--- config.mk ---
export PLATFORM = ihp-sg13g2
export DESIGN_NAME = csa_pipe_adder
export DESIGN_NICKNAME = d
export VERILOG_FILES = /design/src/rtl/csa_pipe_adder.sv
export SDC_FILE = /design/constraint.sdc
export NUM_CORES = 1
export LEC_CHECK = 0
export BUFFER_PORTS_ARGS = -buffer_cell sg13g2_buf_4
export CAP_MARGIN = 20
export CORE_UTILIZATION = 53
export DETAILED_ROUTE_END_ITERATION = 8
export PLACE_DENSITY = 0.85
export SLEW_MARGIN = 20
export SYNTH_ARGS = -nofsm -noshare
export SYNTH_HDL_FRONTEND = slang
export SYNTH_SLANG_ARGS = --single-unit
--- constraint.sdc ---
create_clock -name clk -period 3.18 [get_ports clk]
set_input_delay 0.318 -clock clk [delete_from_list [all_inputs] [get_ports clk]]
set_output_delay 0.318 -clock clk [all_outputs]
set_load 0.02 [all_outputs]
--- src/rtl/csa_pipe_adder.sv ---
// csa_pipe_adder: 2-stage pipelined carry-select adder/subtractor.
//   Stage 1 precomputes every BLOCK-bit group's sum/carry for both possible
//   carry-ins. Stage 2 walks the carry-select chain from the real carry-in.
//   Both stages use an elastic valid/ready handshake, so the pipe runs at one
//   beat per cycle when the consumer is always ready.
// Optional build macro: CSA_PIPE_SAT_EN. When defined, a signed overflow
//   makes the result saturate to the signed limit selected by a's sign.
//   When undefined, the result wraps modulo 2^WIDTH.
module csa_pipe_adder #(
  parameter int WIDTH = 16,
  parameter int BLOCK = 4
) (
  input  logic             clk,
  input  logic             rst_n,
  input  logic             in_valid,
  output logic             in_ready,
  input  logic [WIDTH-1:0] a,
  input  logic [WIDTH-1:0] b,
  input  logic             cin,
  input  logic             sub,
  output logic             out_valid,
  input  logic             out_ready,
  output logic [WIDTH-1:0] sum,
  output logic             cout,
  output logic             ovf
);

  localparam int NBLK = WIDTH / BLOCK;

  // Reject parameter sets that cannot be split into whole groups.
  generate
    if (WIDTH % BLOCK != 0) begin : g_bad_split
      $fatal(1, "csa_pipe_adder: WIDTH (%0d) is not a multiple of BLOCK (%0d)",
             WIDTH, BLOCK);
    end
    if (WIDTH < 2 * BLOCK) begin : g_too_narrow
      $fatal(1, "csa_pipe_adder: WIDTH (%0d) must be at least 2*BLOCK (%0d)",
             WIDTH, 2 * BLOCK);
    end
  endgenerate

  // Operand conditioning: subtraction is A + ~B + 1.
  logic [WIDTH-1:0] b_eff;
  logic             c_first;

  assign b_eff   = sub ? ~b : b;
  assign c_first = sub ? 1'b1 : cin;

  // Per-group precompute for both carry-in values.
  logic [NBLK-1:0][BLOCK-1:0] pre_sum0, pre_sum1;
  logic [NBLK-1:0]            pre_cy0, pre_cy1;

  // Stage-1 registers.
  logic                       s1_valid;
  logic [NBLK-1:0][BLOCK-1:0] s1_sum0, s1_sum1;
  logic [NBLK-1:0]            s1_cy0, s1_cy1;
  logic                       s1_cin;
  logic                       s1_a_msb;
  logic                       s1_b_msb;

  // Stage-2 combinational selection.
  logic [NBLK-1:0][BLOCK-1:0] sel_grp;
  logic [WIDTH-1:0]           sel_sum;
  logic                       sel_cout;
  logic                       sel_ovf;
  logic [WIDTH-1:0]           res_sum;
  logic                       chain;

  // Handshake.
  logic s1_load;
  logic s2_load;

  assign s2_load  = s1_valid && (!out_valid || out_ready);
  assign in_ready = !s1_valid || s2_load;
  assign s1_load  = in_valid && in_ready;

  // Conditional sums of every group, once assuming carry-in 0 and once 1.
  always_comb begin
    // NOTE: every output of a combinational block gets a default first, so no
    // path leaves it unassigned and no latch is inferred.
    pre_sum0 = '0;
    pre_sum1 = '0;
    pre_cy0  = '0;
    pre_cy1  = '0;
    for (int k = 0; k < NBLK; k++) begin
      {pre_cy0[k], pre_sum0[k]} = {1'b0, a[k*BLOCK +: BLOCK]}
                                + {1'b0, b_eff[k*BLOCK +: BLOCK]};
      {pre_cy1[k], pre_sum1[k]} = {1'b0, a[k*BLOCK +: BLOCK]}
                                + {1'b0, b_eff[k*BLOCK +: BLOCK]}
                                + {{BLOCK{1'b0}}, 1'b1};
    end
  end

  // Stage-1 register: capture the precomputed groups on an accepted beat.
  always_ff @(posedge clk) begin
    // NOTE: sequential state uses non-blocking assignments only, so every
    // register samples the pre-edge value of every other register.
    if (!rst_n) begin
      s1_valid <= 1'b0;
      s1_sum0  <= '0;
      s1_sum1  <= '0;
      s1_cy0   <= '0;
      s1_cy1   <= '0;
      s1_cin   <= 1'b0;
      s1_a_msb <= 1'b0;
      s1_b_msb <= 1'b0;
    end else begin
      s1_valid <= s1_load || (s1_valid && !s2_load);
      if (s1_load) begin
        s1_sum0  <= pre_sum0;
        s1_sum1  <= pre_sum1;
        s1_cy0   <= pre_cy0;
        s1_cy1   <= pre_cy1;
        s1_cin   <= c_first;
        s1_a_msb <= a[WIDTH-1];
        s1_b_msb <= b_eff[WIDTH-1];
      end
    end
  end

  // Carry-select chain: each group's real carry-in picks the next group.
  always_comb begin
    sel_grp = '0;
    chain   = s1_cin;
    for (int k = 0; k < NBLK; k++) begin
      sel_grp[k] = chain ? s1_sum1[k] : s1_sum0[k];
      chain      = chain ? s1_cy1[k]  : s1_cy0[k];
    end
    sel_cout = chain;
  end

  assign sel_sum = sel_grp;
  assign sel_ovf = (s1_a_msb == s1_b_msb) && (sel_sum[WIDTH-1] != s1_a_msb);

`ifdef CSA_PIPE_SAT_EN
  // Clamp to the signed limit on overflow; the limit follows a's sign.
  always_comb begin
    res_sum = sel_sum;
    if (sel_ovf) begin
      res_sum = s1_a_msb ? {1'b1, {(WIDTH-1){1'b0}}} : {1'b0, {(WIDTH-1){1'b1}}};
    end
  end
`else
  assign res_sum = sel_sum;
`endif

  // Stage-2 register: load a resolved result, hold it while the consumer stalls.
  always_ff @(posedge clk) begin
    if (!rst_n) begin
      out_valid <= 1'b0;
      sum       <= '0;
      cout      <= 1'b0;
      ovf       <= 1'b0;
    end else begin
      out_valid <= s2_load || (out_valid && !out_ready);
      if (s2_load) begin
        sum  <= res_sum;
        cout <= sel_cout;
        ovf  <= sel_ovf;
      end
    end
  end

endmodule

==> metrics.txt, run 1 <==
wire length of the first global-routing pass=22.25 mm; Metal4 wire length=334 µm; Final Hold Fails=0; Area Overhead vs Synth=19.63%; Worst EP arrival=1750 ps; Worst Path Class, Setup=input pin to flip-flop; Synth area leaders=dfrbpq_1 (40%), nor2_1 (6.5%), xnor2_1 (5.9%); CP startpoint=sub; worst-skew pair later-pin latency=330 ps; All-Layer GR Usage=7.839%; Peak VDD IR=4298 µV; Critical Path RT=3390 ps; effective utilization at floorplan=54.59%; Worst setup SP type=input pin; top-count cell post-synth=nor2_1; clk sink count=63; CTS tree=built; 1st-iter DRT viols=233; CTS Hold Buffers Added=0; Synth top area share=40.37%; Critical Path End=s1_sum1[3]$_SDFFE_PN0P_; vias in the first global route=3,847; Well Taps=0; setup violators final=0; worst-case reg-to-reg path depth=9; placed cell area=8749 µm²; num ports=58; Max Cap Viol=0; Setup crit end kind=flip-flop; H-tree Lvls=4; Worst Path Max Fanout=8; RSZ-0062 raised after global routing=no; worst slew pin tran=300.0 ps; total grt overflow=0; Commonest cells post-synth=nor2_1 (68), dfrbpq_1 (63), nand2_1 (53), a21oi_1 (48), o21ai_1 (37); DR vias=3,710; Final min period=1544 ps; row cnt=31; fmax=647.5 MHz; initial antenna violation count=0; Design Area, Final=9146 µm²; power density over cell area=230.6 nW/µm²; drt first pass iters=4; Diodes inserted=0; Slew HR=88.04%; max-fanout violation count=1; outcome=finished with violations; HPWL Detailed=10.64 mm; worst reg2reg startpoint=out_valid$_SDFF_PN0_; Post-synth top flop=dfrbpq_1; Worst Clk Skew=5.199 ps; clock root buffer=buf_4; Num CTS Buffers=17; Die X=155.1 µm; largest area contributor in the netlist=dfrbpq_1; Layout fillers=733; core area=14,010 µm²; Longest Clk Path Bufs=2; DRC=0; final net count=697; P_leak=354.0 nW; Mapped Area=7646 µm²; share of layout cells above drive strength 1=13.83%; Final Total Pwr=2.109 mW; Final Slew Violations=0; Die Height=155.1 µm; GP Congestion=0.5268; failing checks=max-fanout violations; area of the die=24,060 µm²; period utilisation layout=48.56%; Metal3 WL=5.868 mm; hold path cells=2; Via density=5.638; PortBufs=57; DRT Metal2 WL=7.003 mm; smallest hold slack=179.4 ps; Synth warnings=1; Distinct cells, synth=31; Gate Count Post-Synth=529; largest net degree at the start of global routing=17; Mapped Avg Cell Area=14.45 µm²; ANT nets after route=0; Setup Total Neg Slack=0 ps; sequential share of the synthesized area=40.37%; PostCTS Resize Cnt=0; clk slew on worst S/H paths=30 ps; Synth Register Bits=63; Worst Hold Class=input pin to flip-flop; Worst R2R End=s1_cy1[1]$_SDFFE_PN0P_; WL per Instance=20.14 µm; worst reg-to-reg setup slack=1660 ps; Setup Buffers After CTS=0; Total Wirelength=13.26 mm
[stage by stage]
| step | worst slack [ps] | cells | util (%) |
|---|---|---|---|
| CTS | 1653 | 658 | 65.31 |
| finish | 1636 | 658 | 65.31 |
| global route | 1470 | 658 | 65.31 |
| floorplan | 1629 | 591 | - |
| detailed placement | 1310 | 640 | 62.47 |
| global placement | 1369 | 640 | 62.47 |
[layer usage]
metal | vias up | GRT usage (%) | part of all wire, %
Metal1 | 2015 | - | -
Metal2 | 1624 | 19.76 | 53
Metal3 | 65 | 12.42 | 44
Metal4 | 6 | 0.01905 | 2.5
Metal5 | - | 0 | 0.36
[layout make-up]
| type | count | area (µm²) | share of cell area (%) |
|---|---|---|---|
| timing repair buffer | 92 | 1081 | 11.82 |
| clock buffer | 17 | 391.9 | 4.285 |
| inverter | 10 | 54.43 | 0.5951 |
| tie | 63 | 457.2 | 4.999 |
| sequential | 63 | 3086 | 33.74 |
| multi-input combinational | 412 | 4070 | 44.50 |
| clock inverter | 1 | 5.443 | 0.05951 |
[state kept, by name (all words and copies together) (netlist names)]
| register | flops |
|---|---|
| s1_sum0 | 16 |
| sum | 16 |
| cout | 1 |
| s1_sum1 | 16 |
| s1_cy0 | 4 |
| s1_a_msb | 1 |
| ovf | 1 |
| s1_valid | 1 |
| s1_b_msb | 1 |
| s1_cin | 1 |
| s1_cy1 | 4 |
| out_valid | 1 |
[kinds of logic after synthesis]
group	Yosys count	synth area share, %
and+or+nand+nor	245	26.82
AOI/OAI and AO/OA	102	12.64
DFF	63	40.37
buffers and inverters	53	6.313
xor gates and xnor gates	43	8.164
muxes	22	5.601
other	1	0.09493
[cells in the final DEF, fill, tap and decap left out, drive strengths merged]
master	count
nor3	33
and3	4
nor4	1
or2	6
nand3	12
nor2	69
a21oi	48
a221oi	1
o21ai	37
tiehi	63
or4	1
nor2b	32
xor2	12
mux2	22
a21o	4
nand4	4
and2	12
a22oi	12
nand2b	14
and4	1
xnor2	31
dfrbpq	63
inv	11
buf	109
nand3b	3
nand2	53
[worst min-delay path by stage]
| stage | from | slack (ps) | to |
|---|---|---|---|
| 6_report | rst_n | 180 | ovf$_SDFFE_PN0P_ |
| 5_1_grt | rst_n | 160 | ovf$_SDFFE_PN0P_ |
| 4_1_cts | rst_n | 170 | ovf$_SDFFE_PN0P_ |
| 3_5_place_dp | s1_sum1[11]$_SDFFE_PN0P_ | 290 | s1_sum1[11]$_SDFFE_PN0P_ |
| 3_3_place_gp | s1_sum0[11]$_SDFFE_PN0P_ | 280 | s1_sum0[11]$_SDFFE_PN0P_ |
| 2_1_floorplan | s1_sum0[11]$_SDFFE_PN0P_ | 270 | s1_sum0[11]$_SDFFE_PN0P_ |
[power breakdown]
part	switching, mW	internal, mW	total [mW]
combinational	0.185	0.161	0.346
sequential	0.0216	1.16	1.18
clock	0.207	0.379	0.586
total	0.414	1.70	2.11
[worst max-delay path, cell delays in order]
cell,delay [ps]
buf_4,80
buf_1,170
buf_1,180
buf_1,200
xor2_1,200
xnor2_1,130
xnor2_1,110
nor2_1,130
nand2_1,80
nand3_1,50
and3_1,120
Power figures use the tool's default switching activity.
==> inputs of run 2 (changes only) <==
--- a/config.mk
+++ b/config.mk
@@ -9,7 +9,7 @@
 export CAP_MARGIN = 20
 export CORE_UTILIZATION = 53
 export DETAILED_ROUTE_END_ITERATION = 8
-export PLACE_DENSITY = 0.85
+export PLACE_DENSITY = 0.88
 export SLEW_MARGIN = 20
 export SYNTH_ARGS = -nofsm -noshare
 export SYNTH_HDL_FRONTEND = slang
==> constraint.sdc (replaced) <==
create_clock -name clk -period 1.3 [get_ports clk]
set_input_delay 0.13 -clock clk [delete_from_list [all_inputs] [get_ports clk]]
set_output_delay 0.13 -clock clk [all_outputs]
set_load 0.02 [all_outputs]
==> run 2 against run 1 <==
  * The run still ends with max-fanout violations unresolved
  * Core utilization is 3.0 points higher
  * Highest routed layer is now Metal4
  * Global-route usage is 0.57 points higher
  * Clock skew fell by 0.92 ps
  * Critical endpoint is now ovf$_SDFFE_PN0P_
  * Routed wire length is 7.7% higher
  * Largest power group unchanged
==> metrics.txt, run 2 (synthesis gave the netlist of run 1 again) <==
Max Cap Viol=0; clk sink count=63; Die Height=155.1 µm; Diodes inserted=0; failing checks=max-fanout violations; clock root buffer=buf_4; biggest regs=s1_sum0 (16), s1_sum1 (16), sum (16); register area=3088 µm²; power density over cell area=564.1 nW/µm²; max-fanout violation count=1; DRC=0; share of layout cells above drive strength 1=15.43%; Final Slew Violations=0; Layout fillers=680; Worst Path Max Fanout=3; Final WS setup=12.24 ps; Well Taps=0; worst-skew pair later-pin latency=330 ps; total grt overflow=0; vias in the first global route=3,994; multi-input logic area=4095 µm²; Setup Total Neg Slack=0 ps; wire length of the first global-routing pass=23.54 mm; post-layout util=68.34%; Via density=5.566; setup violators final=0; WL per Instance=20.39 µm; All-Layer GR Usage=8.412%; effective utilization at floorplan=54.59%; row cnt=31; PortBufs=57; Metal4 wire length=432 µm; Worst setup SP type=flip-flop; Longest Clk Path Bufs=2; core area=14,010 µm²; HPWL Detailed=11.03 mm; Setup crit end kind=flip-flop; Worst Path Class, Setup=flip-flop to flip-flop; Metal3 WL=5.978 mm; H-tree Lvls=4; fmax=776.5 MHz; ANT nets after route=0; GP Congestion=0.5166; Worst EP arrival=1500 ps; Setup WS pre-CTS=-51.38 ps; Slew HR=91.06%; Area Overhead vs Synth=25.18%; Final min period=1288 ps; 1st-iter DRT viols=208; Placed Instances=663; DR vias=3,896; placed cell area=8979 µm²; Design Area, Final=9571 µm²; Total Wirelength=14.27 mm; area of the die=24,060 µm²; period utilisation layout=99.06%; P_leak=342.1 nW; initial antenna violation count=0; num ports=58; Worst Clk Skew=4.277 ps; Num CTS Buffers=17; clk slew on worst S/H paths=30 ps; DRT Metal2 WL=7.860 mm; Critical Path RT=1520 ps; final net count=725; most frequent cells in the layout=nor2_1 (68), tiehi (63), buf_1 (62), dfrbpq_1 (62), buf_4 (58); most common cell after layout, fill and taps aside=nor2_1; final instance count without filler cells=700; largest net degree at the start of global routing=17; Peak VDD IR=8076 µV; Die X=155.1 µm; drt first pass iters=4; worst slew pin tran=224.1 ps; outcome=finished with violations; CTS tree=built; RSZ-0062 raised after global routing=yes; Worst Hold Class=input pin to flip-flop; Final Hold Fails=0
## run 2: routing by layer
| metal | GRT usage [%] | vias to the layer above | share of wire (%) |
|---|---|---|---|
| Metal5 | 0 | - | 0 |
| Metal4 | 0 | 0 | 3.0 |
| Metal3 | 12.93 | 86 | 42 |
| Metal2 | 21.74 | 1722 | 55 |
| Metal1 | - | 2088 | - |
## run 2: worst max-delay path, stage by stage (launching register included)
cell and delay, ps:
dfrbpq_2 190, mux2_2 190, mux2_2 150, mux2_2 160
mux2_2 200, nor2_2 50, a21oi_1 40, o21ai_1 90
and2_1 90
## run 2: area by class of cell
class                   count  share of cell area [%]
clock buffers              31                   5.156
flip-flops and latches     63                   32.27
clock inverters             1                 0.05687
multi-input cells         412                   42.79
inverters                  10                  0.5687
tie cells                  63                   4.777
repair buffers            120                   14.39
## run 2: final timing paths
kind / startpoint / end / slack, ps / depth (start not counted)
hold / removal: cin / s1_cin$_SDFFE_PN0P_ / 50 / 3
hold reg to reg: s1_sum1[2]$_SDFFE_PN0P_ / s1_sum1[2]$_SDFFE_PN0P_ / 300 / 2
setup reg to reg: s1_cin$_SDFFE_PN0P_ / ovf$_SDFFE_PN0P_ / 10 / 8
setup / recovery: s1_cin$_SDFFE_PN0P_ / ovf$_SDFFE_PN0P_ / 10 / 8
## run 2: timing repair
action	in CTS	in global routing
pin swaps	1	0
hold buffers	3	0
resized for setup	2	4
setup endpoints to repair	6	28
setup buffers	1	1
hold endpoints to repair	7	0
## run 2: power by group
group | switching, mW | internal [mW] | total [mW]
sequential | 0.0601 | 2.83 | 2.89
combinational | 0.469 | 0.433 | 0.903
clock | 0.561 | 1.05 | 1.61
## run 2: per-stage QoR
step	hold WS, ps	total power [mW]
after floorplan	235.8	3.521
after global placement	279.6	3.739
after detailed placement	284.6	3.776
after CTS	35.82	5.405
after global routing	37.06	5.620
final	50.13	5.399
==> inputs of run 3 (changes only) <==
--- a/config.mk
+++ b/config.mk
@@ -9,7 +9,7 @@
 export CAP_MARGIN = 20
 export CORE_UTILIZATION = 53
 export DETAILED_ROUTE_END_ITERATION = 8
-export PLACE_DENSITY = 0.88
+export PLACE_DENSITY_LB_ADDON = 0.3
 export SLEW_MARGIN = 20
 export SYNTH_ARGS = -nofsm -noshare
 export SYNTH_HDL_FRONTEND = slang
==> run 3 against run 2 <==
  * The flow still finishes with violations (max-fanout violations)
  * Clock-buffer cell count unchanged
  * Total power increased by 0.16%
  * Worst hold slack improved by 6.4 ps
  * Non-clock buffer count increased by 3
  * Final area increased by 0.66%
  * Global-route usage decreased by 0.083 points
  * Register-to-register slack improved by 20 ps
  * Combinational power increased by 0.7%
  * Via count increased by 0.51%
  * Critical endpoint unchanged
==> metrics.txt, run 3 (synthesis gave the netlist of run 1 again) <==
cells along the critical path=mux2_2 -> mux2_2 -> mux2_2 -> mux2_2 -> nor2_2 -> a21oi_1 -> o21ai_1 -> and2_1; Layout fillers=692; Worst Path Class, Setup=flip-flop to flip-flop; initial antenna violation count=0; final instance count without filler cells=703; Worst EP arrival=1480 ps; HPWL Detailed=11.17 mm; final net count=728; num ports=58; Die X=155.1 µm; Longest Clk Path Bufs=2; DR top layer=Metal5; Slew HR=90.59%; GP Congestion=0.5193; critical path's slowest cell=mux2_2; row cnt=31; Area Overhead vs Synth=26.01%; Final Slew Violations=0; Die Height=155.1 µm; Setup WS pre-CTS=-5.912 ps; Worst Path Max Fanout=3; clk slew on worst S/H paths=30 ps; core area=14,010 µm²; largest net degree at the start of global routing=17; setup violators final=0; outcome=finished with violations; share of layout cells above drive strength 1=15.79%; H-tree Lvls=4; Peak VDD IR=10,500 µV; Via density=5.570; Metal4 wire length=367 µm; failing checks=max-fanout violations; effective utilization at floorplan=54.59%; power density over cell area=561.3 nW/µm²; Final min period=1265 ps; max-fanout violation count=1; All-Layer GR Usage=8.328%; DRC=0; area of the die=24,060 µm²; period utilisation layout=97.32%; clk sink count=63; total grt overflow=0; Worst Hold Class=input pin to flip-flop; DRT Metal2 WL=7.481 mm; worst reg-to-reg setup slack=30 ps; biggest regs=s1_sum0 (16), s1_sum1 (16), sum (16); WL per Instance=20.07 µm; wire length of the first global-routing pass=23.37 mm; Final Hold Fails=0; P_leak=334.3 nW; Total Wirelength=14.11 mm; most frequent cells in the layout=nor2_1 (68), tiehi (63), buf_1 (62), dfrbpq_1 (62), buf_4 (60); PortBufs=57; Placed Instances=666; vias in the first global route=3,968; most used cell, CP=mux2_2; most common cell after layout, fill and taps aside=nor2_1; fmax=790.4 MHz; Metal3 WL=6.234 mm; Setup crit end kind=flip-flop; CTS tree=built; Num CTS Buffers=17; Worst setup SP type=flip-flop; worst-skew pair later-pin latency=330 ps; Critical Path RT=1510 ps; Final WS setup=34.83 ps; Max Cap Viol=0; crit-path max cell delay=200 ps; 1st-iter DRT viols=222; clock root buffer=buf_4; Worst Clk Skew=2.992 ps; Well Taps=0; Diodes inserted=0; worst slew pin tran=235.9 ps; ANT nets after route=0; drt first pass iters=5; DR vias=3,916; RSZ-0062 raised after global routing=yes
==> run 3: cell types whose count changed in the layout (fill, tap and decap cells not counted) <==
cell,delta
buf_2,-1
buf_4,+2
buf_8,+3
dlygate4sd3_1,-1
nor4_1,+1
nor4_2,-1
==> run 3: worst paths after layout <==
path                            start  cells past startpoint                        to
max               s1_cin$_SDFFE_PN0P_                      8          ovf$_SDFFE_PN0P_
min                             rst_n                      3    s1_cy0[2]$_SDFFE_PN0P_
max reg2reg       s1_cin$_SDFFE_PN0P_                      8          ovf$_SDFFE_PN0P_
min reg2reg  s1_sum1[11]$_SDFFE_PN0P_                      2  s1_sum1[11]$_SDFFE_PN0P_
==> run 3: routing by layer <==
layer | vias to the layer above | GRT usage [%]
Metal4 | 6 | 0.2096
Metal2 | 1746 | 21.05
Metal5 | - | 0
Metal1 | 2085 | -
Metal3 | 79 | 13.00
==> run 3: per-stage QoR <==
step	instance area [µm²]	power (mW)	utilization [%]	setup TNS (ps)	hold slack (ps)
2_1_floorplan	8098	3.521	-	-526.4	235.8
3_3_place_gp	9065	3.757	64.72	0	284.2
3_5_place_dp	9065	3.792	64.72	-5.912	287.7
4_1_cts	9598	5.418	68.53	0	48.10
5_1_grt	9634	5.629	68.79	-25.30	40.53
6_report	9634	5.407	68.79	0	56.54
==> run 3: timing repair <==
item | CTS | global route
hold buffers | 2 | 0
setup buffers | 0 | 3
resized for setup | 1 | 3
setup endpoints to repair | 1 | 26
pin swaps | 0 | 1
endpoints found under the hold margin | 2 | 0
==> run 3: cell type report <==
class / count / area [µm²] / area share, %
clock buffers: 31 / 493.5 / 5.122
flip-flops and latches: 63 / 3088 / 32.05
clock inverters: 1 / 5.443 / 0.05650
repair buffers: 123 / 1452 / 15.07
tie cells: 63 / 457.2 / 4.746
inverters: 10 / 54.43 / 0.5650
multi-input cells: 412 / 4084 / 42.39
==> run 3: power by group <==
group / switching [mW] / internal, mW
Clock: 0.569 / 1.05
Sequential: 0.0550 / 2.83
Combinational: 0.467 / 0.441
Total: 1.09 / 4.32
==> run 3: critical path: cells and delay by family, from the launching register on <==
| family | cells | cell delay (ps) |
|---|---|---|
| and+or+nand+nor | 2 | 150 |
| AOI/OAI and AO/OA | 2 | 120 |
| muxes | 4 | 700 |
| DFF | 1 | 190 |
